$ cat src/rtl/scorbetta_goa_if.sv
// Tile pin bundle for the Game-of-Life accelerator: enable, row data/command inputs,
// registered readout and flag outputs.
interface scorbetta_goa_if;
  logic       ena;
  logic [7:0] ui_in;
  logic [7:0] uio_in;
  logic [7:0] uo_out;
  logic [7:0] uio_out;
  logic [7:0] uio_oe;

  modport master (
    output ena, ui_in, uio_in,
    input  uo_out, uio_out, uio_oe
  );

  modport slave (
    input  ena, ui_in, uio_in,
    output uo_out, uio_out, uio_oe
  );
endinterface

$ cat src/rtl/scorbetta_goa.sv
// 8x8 toroidal Conway grid: row load, single-step/free-run generations, registered readout.
// Optional GOA_GEN_COUNTER_EN adds a 16-bit generation counter readable via uio_in[6].
module scorbetta_goa (
  input logic             clk,
  input logic             rst_n,
  scorbetta_goa_if.slave  bus
);

  logic [7:0][7:0] grid_q, grid_d, next_grid;
  logic [7:0]      uo_q, uo_d;
  logic            empty_q, empty_d;
  logic            stable_q, stable_d;
  logic            step_prev_q, step_prev_d;
  logic [3:0]      nbr;
  logic [2:0]      addr;
  logic            wr, step, run, sel, gen;
`ifdef GOA_GEN_COUNTER_EN
  logic [15:0]     cnt_q, cnt_d;
`endif

  logic unused_in;
  assign unused_in = ^{bus.uio_in[7], sel};

  assign addr = bus.uio_in[2:0];
  assign wr   = bus.uio_in[3];
  assign step = bus.uio_in[4];
  assign run  = bus.uio_in[5];
  assign sel  = bus.uio_in[6];
  // A write swallows a coincident step edge; step_prev still tracks the input.
  assign gen  = !wr && ((step && !step_prev_q) || run);

  // Neighbour offsets 7..9 are -1..+1 modulo 8; the 3-bit cast gives the torus wrap.
  always_comb begin
    next_grid = '0;
    nbr       = '0;
    for (int r = 0; r < 8; r++) begin
      for (int c = 0; c < 8; c++) begin
        nbr = '0;
        for (int dr = 7; dr <= 9; dr++) begin
          for (int dc = 7; dc <= 9; dc++) begin
            if (dr != 8 || dc != 8) begin
              nbr = nbr + {3'b000, grid_q[3'(r + dr)][3'(c + dc)]};
            end
          end
        end
        next_grid[r][c] = (nbr == 4'd3) || (grid_q[r][c] && (nbr == 4'd2));
      end
    end
  end

  always_comb begin
    grid_d      = grid_q;
    uo_d        = uo_q;
    empty_d     = empty_q;
    stable_d    = stable_q;
    step_prev_d = step_prev_q;
`ifdef GOA_GEN_COUNTER_EN
    cnt_d       = cnt_q;
`endif
    if (bus.ena) begin
      step_prev_d = step;
      empty_d     = (grid_q == '0);
      uo_d        = grid_q[addr];
`ifdef GOA_GEN_COUNTER_EN
      if (sel) uo_d = addr[0] ? cnt_q[15:8] : cnt_q[7:0];
`endif
      if (wr) begin
        grid_d[addr] = bus.ui_in;
        stable_d     = 1'b0;
`ifdef GOA_GEN_COUNTER_EN
        cnt_d        = '0;
`endif
      end else if (gen) begin
        grid_d   = next_grid;
        stable_d = (next_grid == grid_q);
`ifdef GOA_GEN_COUNTER_EN
        cnt_d    = cnt_q + 16'd1;
`endif
      end
    end
  end

  always_ff @(posedge clk) begin
    if (rst_n) begin
      grid_q      <= '0;
      uo_q        <= '0;
      empty_q     <= 1'b1;
      stable_q    <= 1'b0;
      step_prev_q <= 1'b0;
`ifdef GOA_GEN_COUNTER_EN
      cnt_q       <= '0;
`endif
    end else begin
      grid_q      <= grid_d;
      uo_q        <= uo_d;
      empty_q     <= empty_d;
      stable_q    <= stable_d;
      step_prev_q <= step_prev_d;
`ifdef GOA_GEN_COUNTER_EN
      cnt_q       <= cnt_d;
`endif
    end
  end

  assign bus.uo_out  = uo_q;
  assign bus.uio_out = {empty_q, stable_q, 6'b000000};
  assign bus.uio_oe  = 8'hC0;

endmodule

$ cat src/flat_wrapper.sv
// flat-port wrapper written by rule: the top's interface ports become plain ports
module scorbetta_goa_flat 
  (clk, rst_n, bus_ena, bus_ui_in, bus_uio_in, bus_uo_out, bus_uio_out, bus_uio_oe);
  scorbetta_goa_if bus_i ();
  input logic clk;
  input logic rst_n;
  input wire logic [$bits(bus_i.ena)-1:0] bus_ena;
  input wire logic [$bits(bus_i.ui_in)-1:0] bus_ui_in;
  input wire logic [$bits(bus_i.uio_in)-1:0] bus_uio_in;
  output wire logic [$bits(bus_i.uo_out)-1:0] bus_uo_out;
  output wire logic [$bits(bus_i.uio_out)-1:0] bus_uio_out;
  output wire logic [$bits(bus_i.uio_oe)-1:0] bus_uio_oe;
  assign bus_i.ena = bus_ena;
  assign bus_i.ui_in = bus_ui_in;
  assign bus_i.uio_in = bus_uio_in;
  assign bus_uo_out = bus_i.uo_out;
  assign bus_uio_out = bus_i.uio_out;
  assign bus_uio_oe = bus_i.uio_oe;
  scorbetta_goa u_core (.clk(clk), .rst_n(rst_n), .bus(bus_i));
endmodule
$ cat config.mk
export PLATFORM = asap7
export DESIGN_NAME = scorbetta_goa_flat
export DESIGN_NICKNAME = d
export VERILOG_FILES = /design/src/rtl/scorbetta_goa_if.sv /design/src/rtl/scorbetta_goa.sv /design/src/flat_wrapper.sv
export SDC_FILE = /design/constraint.sdc
export NUM_CORES = 1
export LEC_CHECK = 0
export ABC_AREA = 1
export BUFFER_PORTS_ARGS = -buffer_cell BUFx2_ASAP7_75t_R
export CAP_MARGIN = 20
export CORE_MARGIN = 1
export CORE_UTILIZATION = 50
export CORNER = TC
export CTS_CLUSTER_DIAMETER = 50
export DETAILED_ROUTE_END_ITERATION = 7
export PLACE_DENSITY = 0.7
export SLEW_MARGIN = 0
export SYNTH_ARGS = -nofsm -noshare
export SYNTH_HDL_FRONTEND = slang
export SYNTH_SLANG_ARGS = --single-unit
$ cat constraint.sdc
# times in ps, capacitances in fF
create_clock -name clk -period 610 [get_ports clk]
set_input_delay 91.5 -clock clk [delete_from_list [all_inputs] [get_ports clk]]
set_output_delay 91.5 -clock clk [all_outputs]
set_load 1 [all_outputs]
# Word-level counts from Yosys, hierarchy flattened
# Cells that the tools add are included.
[totals] ff_bits=75 input_bits=19 output_inout_bits=24 word_cells=77
[classes] n_addsub=28 magnitude_cmp=2 eq_ne=9 n_mux=9 n_reduce_logical=17
[ops] cell="64-bit 2-to-1 mux" count=2
[ops] cell="4-bit by 1-bit adder with 4-bit output" count=24
[ops] cell="64-bit bitwise mux" count=1
[ops] cell="64-bit equality test" count=1
[ops] cell="64-bit logical NOT" count=1
[ops] cell="4-bit by 2-bit equality test with 1-bit output, second input constant" count=8
[ops] cell="8-bit binary-select mux with 3-bit select" count=1
[ops] cell="8-bit demux with 3-bit select" count=1
[ops] cell="8-bit 2-to-1 mux" count=2
[ops] cell="1-bit by 1-bit adder with 2-bit output" count=4
[ops] cell="1-bit logical AND" count=7
[ops] cell="1-bit logical OR" count=5
[ops] cell="3-bit by 4-bit < comparator with 1-bit output, second input constant" count=1
[ops] cell="3-bit by 1-bit greater-or-equal comparator with 1-bit output, second input constant" count=1
[ops] cell="1-bit logical NOT" count=2
[ops] cell="1-bit 2-to-1 mux" count=2
[ops] cell="2-bit AND reduction" count=1
[ops] cell="2-bit nonzero test" count=1

# Logic depth before layout (Yosys ltp)
# Gate-level depths: netlist of run 1.
[logic_depth] depth_word=13 mapped_depth=17

# Least setup slack after synthesis of run 1
# Ideal clock, no wire load.
[synth_path] kind="flip-flop to flip-flop" startpoint="register u_core.grid_q[9] (netlist name)" endpoint="register u_core.stable_q" setup_ps=21.1 arrival_ps=466.5 setup_slack_ps=122.4 path_stages_with_launch=15 period_less_slack_ps=487.6 path_cell_list="DFFHQNx1 > BUFx4f > INVx1 > FAx1 > XOR2x2 > FAx1 > INVx1 > FAx1 > AND2x2 > AOI21x1 > INVx1 > NOR3x1 > NOR3x1 > NAND2x1 > AOI21x1"
[synth_via] elab_chain_len=13 elab_cells_between_ends=36
[synth_rtl] element="start, declared" line="scorbetta_goa.sv:9" source="logic [7:0][7:0] grid_q, grid_d, next_grid;"
[synth_rtl] element="start signal, assigned" line="scorbetta_goa.sv:94" source="grid_q <= grid_d;"
[synth_rtl] element="1-bit by 1-bit adder with 2-bit output" line="scorbetta_goa.sv:42" source="nbr = nbr + {3'b000, grid_q[3'(r + dr)][3'(c + dc)]};"
[synth_rtl] element="4-bit by 1-bit adder with 4-bit output (6 in a row)" line="scorbetta_goa.sv:42"
[synth_rtl] element="4-bit by 2-bit equality test with 1-bit output" line="scorbetta_goa.sv:46" source="next_grid[r][c] = (nbr == 4'd3) || (grid_q[r][c] && (nbr == 4'd2));"
[synth_rtl] element="1-bit logical AND" line="scorbetta_goa.sv:46"
[synth_rtl] element="1-bit logical OR" line="scorbetta_goa.sv:46"
[synth_rtl] element="64-bit equality test *" line="scorbetta_goa.sv:75" source="stable_d = (next_grid == grid_q);"
[synth_rtl] element="1-bit 2-to-1 mux *" line="scorbetta_goa.sv:73" source="end else if (gen) begin"
[synth_rtl] element="1-bit 2-to-1 mux *" line="scorbetta_goa.sv:67" source="if (wr) begin"
[synth_rtl] element="end signal, assigned" line="scorbetta_goa.sv:97" source="stable_q <= stable_d;"
[synth_rtl] element="end, declared" line="scorbetta_goa.sv:12" source="logic stable_q, stable_d;"
# Mark *: on every way between the ends. The rest lies on a longest branch, timed or not. The select of a mux whose other input is x is not followed.
# A chain may end at the register's enable or synchronous reset.

# Worst setup path in the final report of run 1
# Ends and elaborated chain as after synthesis.

==> results of run 1 <==
synthesized netlist by cell type, types with 8 or more instances:
| library cell | number | share of area, % |
|---|---|---|
| INVx1 | 102 | 6.2 |
| DFFHQNx1 | 75 | 30 |
| OR3x1 | 66 | 8.0 |
| OA211x2 | 64 | 10 |
| NAND2x1 | 49 | 6.0 |
| NOR2x1 | 43 | 5.2 |
| BUFx2 | 33 | 3.4 |
| AND4x1 | 17 | 2.4 |
| AO21x1 | 16 | 2.0 |
| AND2x2 | 14 | 1.7 |
| AND3x1 | 13 | 1.6 |
| AOI21x1 | 12 | 2.0 |
| FAx1 | 12 | 3.4 |
| OA21x2 | 11 | 1.6 |
| INVx2 | 9 | 0.73 |
| XOR2x2 | 9 | 2.0 |
| OAI21x1 | 8 | 1.3 |
through the flow:
step | setup slack [ps] | utilization (%) | hold slack (ps) | power [mW]
6_report | 59.71 | 52.95 | 51.29 | 0.3875
5_1_grt | 36.49 | 52.95 | 50.02 | 0.3981
4_1_cts | 61.39 | 52.95 | 51.49 | 0.3869
3_5_place_dp | 60.32 | 51.73 | 66.68 | 0.2937
3_3_place_gp | 72.29 | 51.73 | 66.31 | 0.2919
2_1_floorplan | 122.4 | - | 64.42 | 0.2800
kinds of logic (layout without fill, tap and decap cells):
logic type | count (synthesis) | count (layout) | share of synthesized area [%]
AND/OR/NAND/NOR | 229 | 229 | 29.86
buffers and inverters | 157 | 157 | 12.17
AO/OA/AOI/OAI | 131 | 131 | 21.48
flip-flops | 75 | 75 | 30.49
adder cells (fa/ha/maj) | 12 | 12 | 3.415
XOR/XNOR | 11 | 11 | 2.459
other | 2 | 14 | 0.1220
layout make-up:
type | count | area (µm²)
timing repair buffer | 29 | 2.158
fill | 770 | 66.70
sequential | 75 | 21.87
tap | 88 | 2.566
multi-input combinational | 383 | 41.04
tie | 14 | 0.6124
inverter | 112 | 5.088
clock buffer | 13 | 1.516
clock inverter | 3 | 0.2187
power breakdown:
part	switching (mW)	total (mW)	internal [mW]	leakage (nW)
sequential	0.0113	0.170	0.159	16.9
combinational	0.0674	0.119	0.0512	39.7
clock	0.0522	0.0989	0.0467	2.12
flip-flops by register name (all words and copies together), names as in the netlist:
name and cells:
u_core.empty_q 1, u_core.bus.uo_out 8, u_core.stable_q 1, u_core.step_prev_q 1, u_core.grid_q 64
layer usage:
layer	wire length [µm]	share of wire, %	vias to the layer above
M7	0	0	-
M6	0	0	0
M5	31	1.8	0
M4	268	16	43
M3	803	48	450
M2	586	35	2861
M1	-	-	2041
path summary, 6_finish.rpt:
check | slack (ps) | from | end
setup / recovery | 60 | u_core.grid_q[9] | u_core.stable_q
hold / removal | 51 | rst_n | u_core.stable_q
setup reg to reg | 60 | u_core.grid_q[9] | u_core.stable_q
hold reg to reg | 66 | u_core.bus.uo_out[7] | u_core.bus.uo_out[7]
layout by cell type (no fill, tap or decap), types with 2 or more instances in the layout:
cell and count:
OA21x2 11, NOR3x1 2, AO221x1 3, INVx1 101
AND5x1 6, FAx1 12, AND4x1 17, BUFx3 3
AND3x1 13, NOR2x1 43, XOR2x2 9, TIELOx1 12
NAND2x1 49, NAND3x1 3, INVx2 10, INVx3 3
TIEHIx1 2, OR2x2 3, BUFx10 2, AOI21x1 12
AO22x1 7, AOI221x1 5, XNOR2x2 2, NAND2x2 6
BUFx4 9, AND2x2 14, OR3x1 66, BUFx2 27
OR4x1 4, OA211x2 64, AO21x1 16, AOI22x1 3
OAI21x1 8, DFFHQNx1 75
==> impl_metrics.py, run 1 <==
metrics = {
    "drt": {
        "first_iter_violations": 205,
        "drt-wirelength-per-cell_um": 2.357,
        "postRouteWirelength_mm": 1.690,
        "route.vias.total": 5395,
        "route.detailed.vias_per_inst": 7.524,
        "drt_first_pass_iters": 4,
        "final_antenna_net_count": 0,
        "post-route-drc-count": 0,
    },
    "synth": {
        "ys_ff_latch": 75,
        "asyncSetResetFlopFracSynth_pct": 0,
        "ys_dominant_reg_cell": "DFFHQNx1",
        "yosysUniqueCellTypes": 39,
        "synth.cell_area_um2": 71.73,
        "yosysWarningCount": 1,
        "yosysSeqAreaShare_pct": 30.49,
        "post_synth_inst_count": 617,
        "syn-mean-instance-area_um2": 0.1163,
    },
    "global_routing": {
        "gr-total-overflow": 0,
        "grt_first_pass_wirelength_mm": 2.558,
        "globalRoutem2Util_pct": 24.63,
        "grt_use_m4_pct": 4.759,
        "grt_usage_pct": 10.71,
        "via_count_of_the_first_global_routing_pass": 4826,
        "maximum_number_of_pins_on_one_net_before_global_route_repair": 52,
        "grt_busiest_layer": "M2",
        "groute.layer.m3.usage_pct": 20.72,
    },
    "critical_path": {
        "worstPathBufferInverterCount": 3,
        "critical_path.max_stage_delay_ps": 103,
        "worstSetupPathType": "reg2reg",
        "cp_cell_sequence": "INVx1, FAx1, XOR2x2, FAx1, INVx1, FAx1, AND2x2, AOI21x1, INVx1, NOR3x1, NOR3x1, NAND2x1, AOI21x1",
        "cpMaxStageDelayCell": "FAx1",
        "critical_path.endpoint_type": "flip-flop",
        "worstPathRequired_ps": 661,
        "worst-endpoint-arrival_ps": 602,
        "worst-path-stages": 13,
        "critPathLaunchType": "flip-flop",
        "critical_path_peak_fanout": 8,
        "timing.reg2reg.worst_path_depth": 13,
        "cell_type_group_with_the_largest_total_delay_on_the_critical_path": "adder cells",
    },
    "timing": {
        "unrepaired_setup_endpoints_after_global_routing": "false",
        "timing.final.max_slew_violations": 0,
        "final_period_minus_worst_setup_slack_ps": 550.3,
        "max_freq_mhz": 1817,
        "slew_headroom_pct": 60.97,
        "timing_worst_slew_pin_value_ps": 124.9,
        "setup-tns-final_ps": 0,
        "timing.clock.skew_ps": 4.933,
        "final-setup-viol-count": 0,
        "timing_hold_violations_final": 0,
        "final.period_utilization_pct": 90.21,
    },
    "clock_tree": {
        "post-cts-setup-buffers": 0,
        "clk-insertion-delay-late_ps": 66,
        "cts_tree": "built",
        "clk_pin_slew_worst_paths_ps": 24,
        "cts_buffer_depth": 2,
        "post_cts_resized": 0,
        "cts-hold-fix-buffers": 0,
        "cts-htree-levels": 3,
        "clock-root-buffer": "BUFx4",
        "cts_sinks": 75,
        "cts_inserted_buffers": 9,
    },
    "placement": {
        "place.detailed.instances": 701,
        "dpl-instance-area_um2": 73.34,
        "port_buffer_cells": 26,
        "gpl.final_weighted_congestion": 0.5979,
        "place_hpwl_mm": 1.263,
    },
    "floorplanning": {
        "die-height_um": 13.98,
        "design.die.area_um2": 195.4,
        "initial_utilization_pct": 50.60,
        "design.core.area_um2": 141.8,
        "io_pins": 43,
        "floorplan.rows": 44,
        "die_width_um": 13.98,
    },
    "layout": {
        "area.growth.synth_to_final_pct": 4.654,
        "design.final.nets": 655,
        "layout.cells.non_filler": 717,
        "drive_above_1_share_pct": 26.87,
        "postLayoutCellArea_um2": 75.07,
        "antenna_cells_inserted": 0,
    },
    "hold_path": {
        "worstHoldPathCells": 2,
        "worst_hold_path_type": "in2reg",
    },
    "power": {
        "power.density_mw_per_mm2": 5162,
        "p_leak_nw": 58.73,
        "power.ir.vdd_worst_mv": 1.309,
    },
    "run_status": {
        "status": "complete, no violations",
    },
    "job": {
        "cap_violations": 0,
    },
}
Note: power is estimated with default switching activity, not from simulation.
==> run 2: changes to the inputs <==
Settings changed: CORE_MARGIN 1 to 3.
==> run 2 against run 1 <==
Net effect:
- global-route usage down 4.1 points
- first-iteration DRC count down 22%
- clock skew down 0.79 ps
- sequential power about the same
- sequential share of layout area down 0.16 points
- critical path type unchanged
- largest cell class unchanged
==> impl_metrics.py, run 2 (synthesis results as in run 1) <==
metrics = {
    "timing": {
        "setup-tns-final_ps": 0,
        "timing_hold_violations_final": 0,
        "final.period_utilization_pct": 84.32,
        "unrepaired_setup_endpoints_after_global_routing": "false",
        "max_freq_mhz": 1944,
        "final-setup-viol-count": 0,
        "timing.final.max_slew_violations": 0,
        "final_period_minus_worst_setup_slack_ps": 514.3,
        "slew_headroom_pct": 62.48,
        "timing.clock.skew_ps": 4.147,
        "timing_worst_slew_pin_value_ps": 120.1,
    },
    "critical_path": {
        "regToRegSetupSlack_ps": 96,
        "r2r-start": "u_core.grid_q[8]",
        "worst-endpoint-arrival_ps": 565,
        "regToRegEndpoint": "u_core.stable_q",
        "cpMaxStageDelayCell": "FAx1",
        "worst_setup_path_startpoint": "u_core.grid_q[8]",
        "timing.reg2reg.worst_path_depth": 13,
        "critical_path_peak_fanout": 4,
        "cp-endpoint": "u_core.stable_q",
        "critPathLaunchType": "flip-flop",
        "critical_path.endpoint_type": "flip-flop",
        "worstPathRequired_ps": 661,
        "critical_path.max_stage_delay_ps": 100,
        "cp_cell_sequence": "INVx1, FAx1, XOR2x2, FAx1, INVx1, FAx1, AND2x2, AOI21x1, INVx1, NOR3x1, NOR3x1, NAND2x1, AOI21x1",
        "worstSetupPathType": "reg2reg",
    },
    "power": {
        "total_switching_power_mw": 0.1312,
        "p_leak_nw": 59.60,
        "p_seq_share_pct": 42.0,
        "power_share_of_the_clock_group_pct": 28.2,
        "comb_power_share_pct": 29.8,
        "power.ir.vdd_worst_mv": 2.249,
        "intPower_mw": 0.2718,
        "power.density_mw_per_mm2": 5338,
        "p_sw_share_pct": 32.54,
    },
    "drt": {
        "drt_first_pass_iters": 4,
        "post-route-drc-count": 0,
        "wl_m4_um": 282,
        "route.detailed.vias_per_inst": 7.722,
        "route.vias.total": 5529,
        "drt-wirelength-per-cell_um": 2.513,
        "routed-wl-m3_um": 854,
        "final_antenna_net_count": 0,
        "first_iter_violations": 160,
        "postRouteWirelength_mm": 1.799,
        "routedLengthm2_um": 608,
    },
    "placement": {
        "dpl-instance-area_um2": 73.45,
        "place_hpwl_mm": 1.363,
        "gpl.final_weighted_congestion": 0.5964,
        "port_buffer_cells": 26,
    },
    "clock_tree": {
        "post_cts_resized": 0,
        "cts_tree": "built",
        "clock-root-buffer": "BUFx4",
        "cts_buffer_depth": 2,
        "cts-htree-levels": 3,
        "post-cts-setup-buffers": 0,
        "clk_pin_slew_worst_paths_ps": 26,
        "cts-hold-fix-buffers": 0,
        "clk-insertion-delay-late_ps": 65,
        "cts_sinks": 75,
        "cts_inserted_buffers": 9,
    },
    "layout": {
        "layout_commonest_cell": "INVx1",
        "area.growth.synth_to_final_pct": 5.243,
        "most_frequent_cells_in_the_layout": "101 x INVx1, 75 x DFFHQNx1, 66 x OR3x1",
        "largest_reg_flops": 64,
        "postLayoutCellArea_um2": 75.50,
        "design.final.nets": 657,
        "antenna_cells_inserted": 0,
        "drive_above_1_share_pct": 26.98,
        "top_register": "u_core.grid_q",
    },
    "run_status": {
        "status": "complete, no violations",
    },
    "floorplanning": {
        "io_pins": 43,
        "floorplan.rows": 43,
        "initial_utilization_pct": 51.77,
        "design.die.area_um2": 323.2,
        "design.core.area_um2": 138.6,
        "die_width_um": 17.98,
        "die-height_um": 17.98,
    },
    "global_routing": {
        "grt_usage_pct": 6.630,
        "via_count_of_the_first_global_routing_pass": 4930,
        "gr-total-overflow": 0,
        "maximum_number_of_pins_on_one_net_before_global_route_repair": 49,
        "grt_first_pass_wirelength_mm": 2.696,
    },
    "job": {
        "cap_violations": 0,
    },
    "hold_path": {
        "worstHoldPathCells": 2,
        "worst_hold_path_type": "in2reg",
        "min-delay-start": "rst_n",
    },
}
## run 2: cell count changes in the layout (fill, tap and decap cells not counted), sizes merged
cell  previous run  this run
BUF             42        45
INV            115       113
## run 2: layout make-up
cell class,instances,area (µm²)
fill,789,63.06
multi-input combinational,383,41.04
sequential,75,21.87
inverter,112,5.088
tap,86,2.508
timing repair buffer,31,2.333
clock buffer,14,1.939
tie,14,0.6124
clock inverter,1,0.1021
## run 2: worst max-delay path, delay by kind of cell, from the launching register on
family                     cells  cell delay (ps)
adders and majority gates      3              191
buffers and inverters          3               82
and+or+nand+nor                4               78
DFF                            1               70
xor gates and xnor gates       1               55
AOI/OAI and AO/OA              2               24
## run 2: through the flow
step,instances,hold slack (ps),power (mW),worst slack (ps),utilization (%)
floorplan,629,64.42,0.2800,122.4,-
detailed placement,701,66.67,0.2946,96.22,53.01
global route,716,50.32,0.4141,78.27,54.49
global placement,701,66.41,0.2925,105.8,53.01
finish,716,54.03,0.4030,95.66,54.49
CTS,716,51.37,0.4024,97.74,54.49
## run 2: power by group through the flow
stage	registers, mW	clock network [mW]	logic (mW)
after floorplan	0.173	0	0.107
after global placement	0.175	0	0.117
after detailed placement	0.175	0	0.119
after CTS	0.169	0.113	0.120
after global routing	0.170	0.118	0.126
final	0.169	0.113	0.120
## run 2: worst min path at each step
stage	slack, ps	endpoint
final	54	u_core.stable_q
after global routing	50	u_core.stable_q
after CTS	51	u_core.stable_q
after detailed placement	67	u_core.bus.uo_out[7]
after global placement	66	u_core.bus.uo_out[7]
after floorplan	64	u_core.bus.uo_out[1]
## run 2: per-layer routing
metal	up-vias	track usage, %	part of all wire, %
M6	0	0	0
M5	2	1.608	3.0
M4	54	2.485	16
M2	2978	14.85	34
M1	2042	-	-
M7	-	0	0
M3	453	13.17	47
==> run 3: changes to the inputs <==
Settings changed: ABC_AREA 1 to 0, PLACE_DENSITY 0.7 to 0.73.
Clock period 610 ps to 410 ps, I/O delays scaled along.
==> run 3 against run 2 <==
Net effect:
- the run now ends with negative setup slack unresolved
- design area fell by 5.8%
- clock skew fell by 0.49 ps
- non-clock buffer count rose by 32
- final cell count fell by 12%
- core utilization rose by 1.9 points
- register-to-register slack got worse by 130 ps
- global-route usage barely moved
- sequential share of layout area rose by 1.8 points
- wire length fell by 6.4%
- critical path type unchanged
- critical endpoint unchanged
- largest power group unchanged
==> impl_metrics.py, run 3 <==
metrics = {
    "clock_tree": {
        "cts_tree": "built",
        "cts_buffer_depth": 2,
        "clk-insertion-delay-late_ps": 66,
        "cts-hold-fix-buffers": 0,
        "clock-root-buffer": "BUFx4",
        "cts_inserted_buffers": 9,
        "clk_pin_slew_worst_paths_ps": 24,
        "cts_sinks": 75,
        "cts-htree-levels": 3,
    },
    "drt": {
        "post-route-drc-count": 0,
        "route.vias.total": 5217,
        "postRouteWirelength_mm": 1.684,
        "final_antenna_net_count": 0,
        "drt_first_pass_iters": 4,
        "first_iter_violations": 219,
        "drt-wirelength-per-cell_um": 2.665,
        "route.detailed.vias_per_inst": 8.255,
    },
    "layout": {
        "antenna_cells_inserted": 0,
        "design.final.nets": 576,
        "drive_above_1_share_pct": 41.27,
        "postLayoutCellArea_um2": 71.14,
        "area.growth.synth_to_final_pct": 8.109,
        "combined_flip_flop_and_latch_cell_area_um2": 21.88,
        "layout.cells.non_filler": 632,
        "multiInputGateArea_um2": 37.43,
        "filler_cells": 671,
        "most_frequent_cells_in_the_layout": "79 x OA211x2, 75 x NAND2x1, 74 x DFFHQNx1",
        "largest_reg_flops": 64,
        "top_register": "u_core.grid_q",
        "layout_commonest_cell": "OA211x2",
    },
    "synth": {
        "synth.cells.most_frequent": "79 x OA211x2, 75 x DFFHQNx1, 75 x NAND2x1",
        "yosysSeqAreaShare_pct": 33.24,
        "post_synth_inst_count": 517,
        "yosys.cell_count.top_type": "OA211x2",
        "syn-mean-instance-area_um2": 0.1273,
        "yosysWarningCount": 1,
        "ys_dominant_reg_cell": "DFFHQNx1",
        "synth_top_cell_area_share_pct": 33.24,
        "yosys-top-cells-area": "DFFHQNx1 33%, OA211x2 14%, NAND2x1 10%",
        "ys_ff_latch": 75,
        "synth.cell_area_um2": 65.80,
        "asyncSetResetFlopFracSynth_pct": 0,
        "yosysUniqueCellTypes": 40,
        "yosys.area.top_type": "DFFHQNx1",
    },
    "critical_path": {
        "worstPathRequired_ps": 466,
        "cell_type_group_with_the_largest_total_delay_on_the_critical_path": "adder cells",
        "r2r-start": "u_core.grid_q[10]",
        "critical_path_peak_fanout": 2,
        "worstSetupPathType": "reg2reg",
        "worst_setup_path_startpoint": "u_core.grid_q[10]",
        "critical_path.max_stage_delay_ps": 60,
        "critical_path.endpoint_type": "flip-flop",
        "cpMaxStageDelayCell": "DFFHQNx1",
        "worst-endpoint-arrival_ps": 498,
        "critPathMostFrequentCell": "FAx1",
        "cp_cell_sequence": "BUFx3, XOR2x2, FAx1, INVx1, FAx1, INVx1, FAx1, XOR2x2, AOI211x1, OR4x1, AO221x1, OAI21x1",
        "worstPathBufferInverterCount": 3,
        "critPathLaunchType": "flip-flop",
    },
    "floorplanning": {
        "floorplan.rows": 41,
        "io_pins": 43,
        "die-height_um": 17.47,
        "initial_utilization_pct": 52.17,
        "design.die.area_um2": 305.2,
        "design.core.area_um2": 126.1,
        "die_width_um": 17.47,
    },
    "timing": {
        "timing_worst_slew_pin_value_ps": 151.3,
        "timing.final.max_slew_violations": 0,
        "worst_slack_ps": -32.64,
        "slew_headroom_pct": 52.71,
        "final-setup-viol-count": 4,
        "final.period_utilization_pct": 108.0,
        "final_period_minus_worst_setup_slack_ps": 442.6,
        "timing.clock.skew_ps": 3.657,
        "timing_hold_violations_final": 0,
        "max_freq_mhz": 2259,
        "unrepaired_setup_endpoints_after_global_routing": "true",
    },
    "placement": {
        "gpl.final_weighted_congestion": 0.7059,
        "dp_worst_setup_slack_ps": -45.52,
        "port_buffer_cells": 26,
        "place.detailed.instances": 607,
        "dpl-instance-area_um2": 68.54,
        "place_hpwl_mm": 1.246,
    },
    "power": {
        "p_leak_nw": 56.87,
        "power.ir.vdd_worst_mv": 2.814,
        "power.density_mw_per_mm2": 8239,
    },
    "job": {
        "cap_violations": 0,
    },
    "global_routing": {
        "groute.layer.m3.usage_pct": 12.08,
        "via_count_of_the_first_global_routing_pass": 4529,
        "maximum_number_of_pins_on_one_net_before_global_route_repair": 65,
        "grt_use_m4_pct": 3.315,
        "globalRoutem2Util_pct": 15.36,
        "grt_usage_pct": 6.644,
        "grt_first_pass_wirelength_mm": 2.545,
        "grt_busiest_layer": "M2",
        "gr-total-overflow": 0,
    },
    "run_status": {
        "violated_checks": "negative setup slack",
        "status": "finished with violations",
    },
    "hold_path": {
        "worst_hold_path_type": "in2reg",
        "min-delay-start": "rst_n",
    },
}
run 3: cell count changes after synthesis, moves of 11 or more:
cell,previous run,this run
OA211x2,64,79
NOR2x1,43,6
OR2x2,3,14
OR3x1,66,17
NAND2x1,49,75
BUFx2,33,48
INVx1,102,42
run 3: layout make-up:
cell class	instances	area share, %
clock buffers	13	2.132
repair buffers	63	7.215
multi-input cells	339	52.61
tie cells	14	0.8608
flip-flops and latches	75	30.76
inverters	43	2.746
clock inverters	3	0.3074
well taps	82	3.361
run 3: cell families (layout without fill, tap and decap cells):
group,count (synthesis),after routing,share of synthesized area [%]
xor+xnor,9,9,2.194
flops,75,75,33.24
buf+inv,101,122,10.02
simple gates,175,175,24.93
fa+ha+maj,12,12,3.723
other cells,2,14,0.1329
compound gates,143,143,25.77
run 3: final timing paths:
kind                               end  slack (ps)  cells after the start
setup / recovery       u_core.stable_q         -33                     12
hold / removal    u_core.bus.uo_out[2]          24                      2
setup reg to reg       u_core.stable_q         -33                     12
hold reg to reg   u_core.bus.uo_out[3]          61                      1
run 3: worst reg2reg max path, stage delays in order (launching register included):
cell and delay (ps):
DFFHQNx1 60, BUFx3 26, XOR2x2 36, FAx1 48, INVx1 18, FAx1 51
INVx1 19, FAx1 26, XOR2x2 44, AOI211x1 17, OR4x1 41, AO221x1 34
OAI21x1 13
run 3: where the power goes:
group | total (mW) | internal, mW | switching (mW)
Clock | 0.147 | 0.0694 | 0.0773
Sequential | 0.257 | 0.237 | 0.0204
Combinational | 0.182 | 0.0945 | 0.0877
run 3: metrics by stage:
| step | TNS (ps) | total power, mW | hold WS [ps] | util [%] |
|---|---|---|---|---|
| after floorplan | -84.17 | 0.4164 | 57.58 | - |
| after global placement | -99.95 | 0.4377 | 59.63 | 54.34 |
| after detailed placement | -144.4 | 0.4402 | 59.92 | 54.34 |
| after CTS | -95.26 | 0.5831 | 21.86 | 56.19 |
| after global routing | -166.5 | 0.6019 | 19.64 | 56.40 |
| final | -94.24 | 0.5861 | 23.99 | 56.40 |
run 3: repair_timing:
action	4_1_cts	5_1_grt
setup endpoints to repair	5	5
pin swaps	11	10
setup buffers	6	3
resized for setup	2	0
run 3: routing by layer:
layer  wire length [µm]  share of wire (%)  up-vias
M1                    -                  -     1855
M2                  617                 37     2830
M3                  753                 45      482
M4                  263                 16       50
M5                   49                2.9        0
M6                    0                  0        0
M7                    0                  0        -
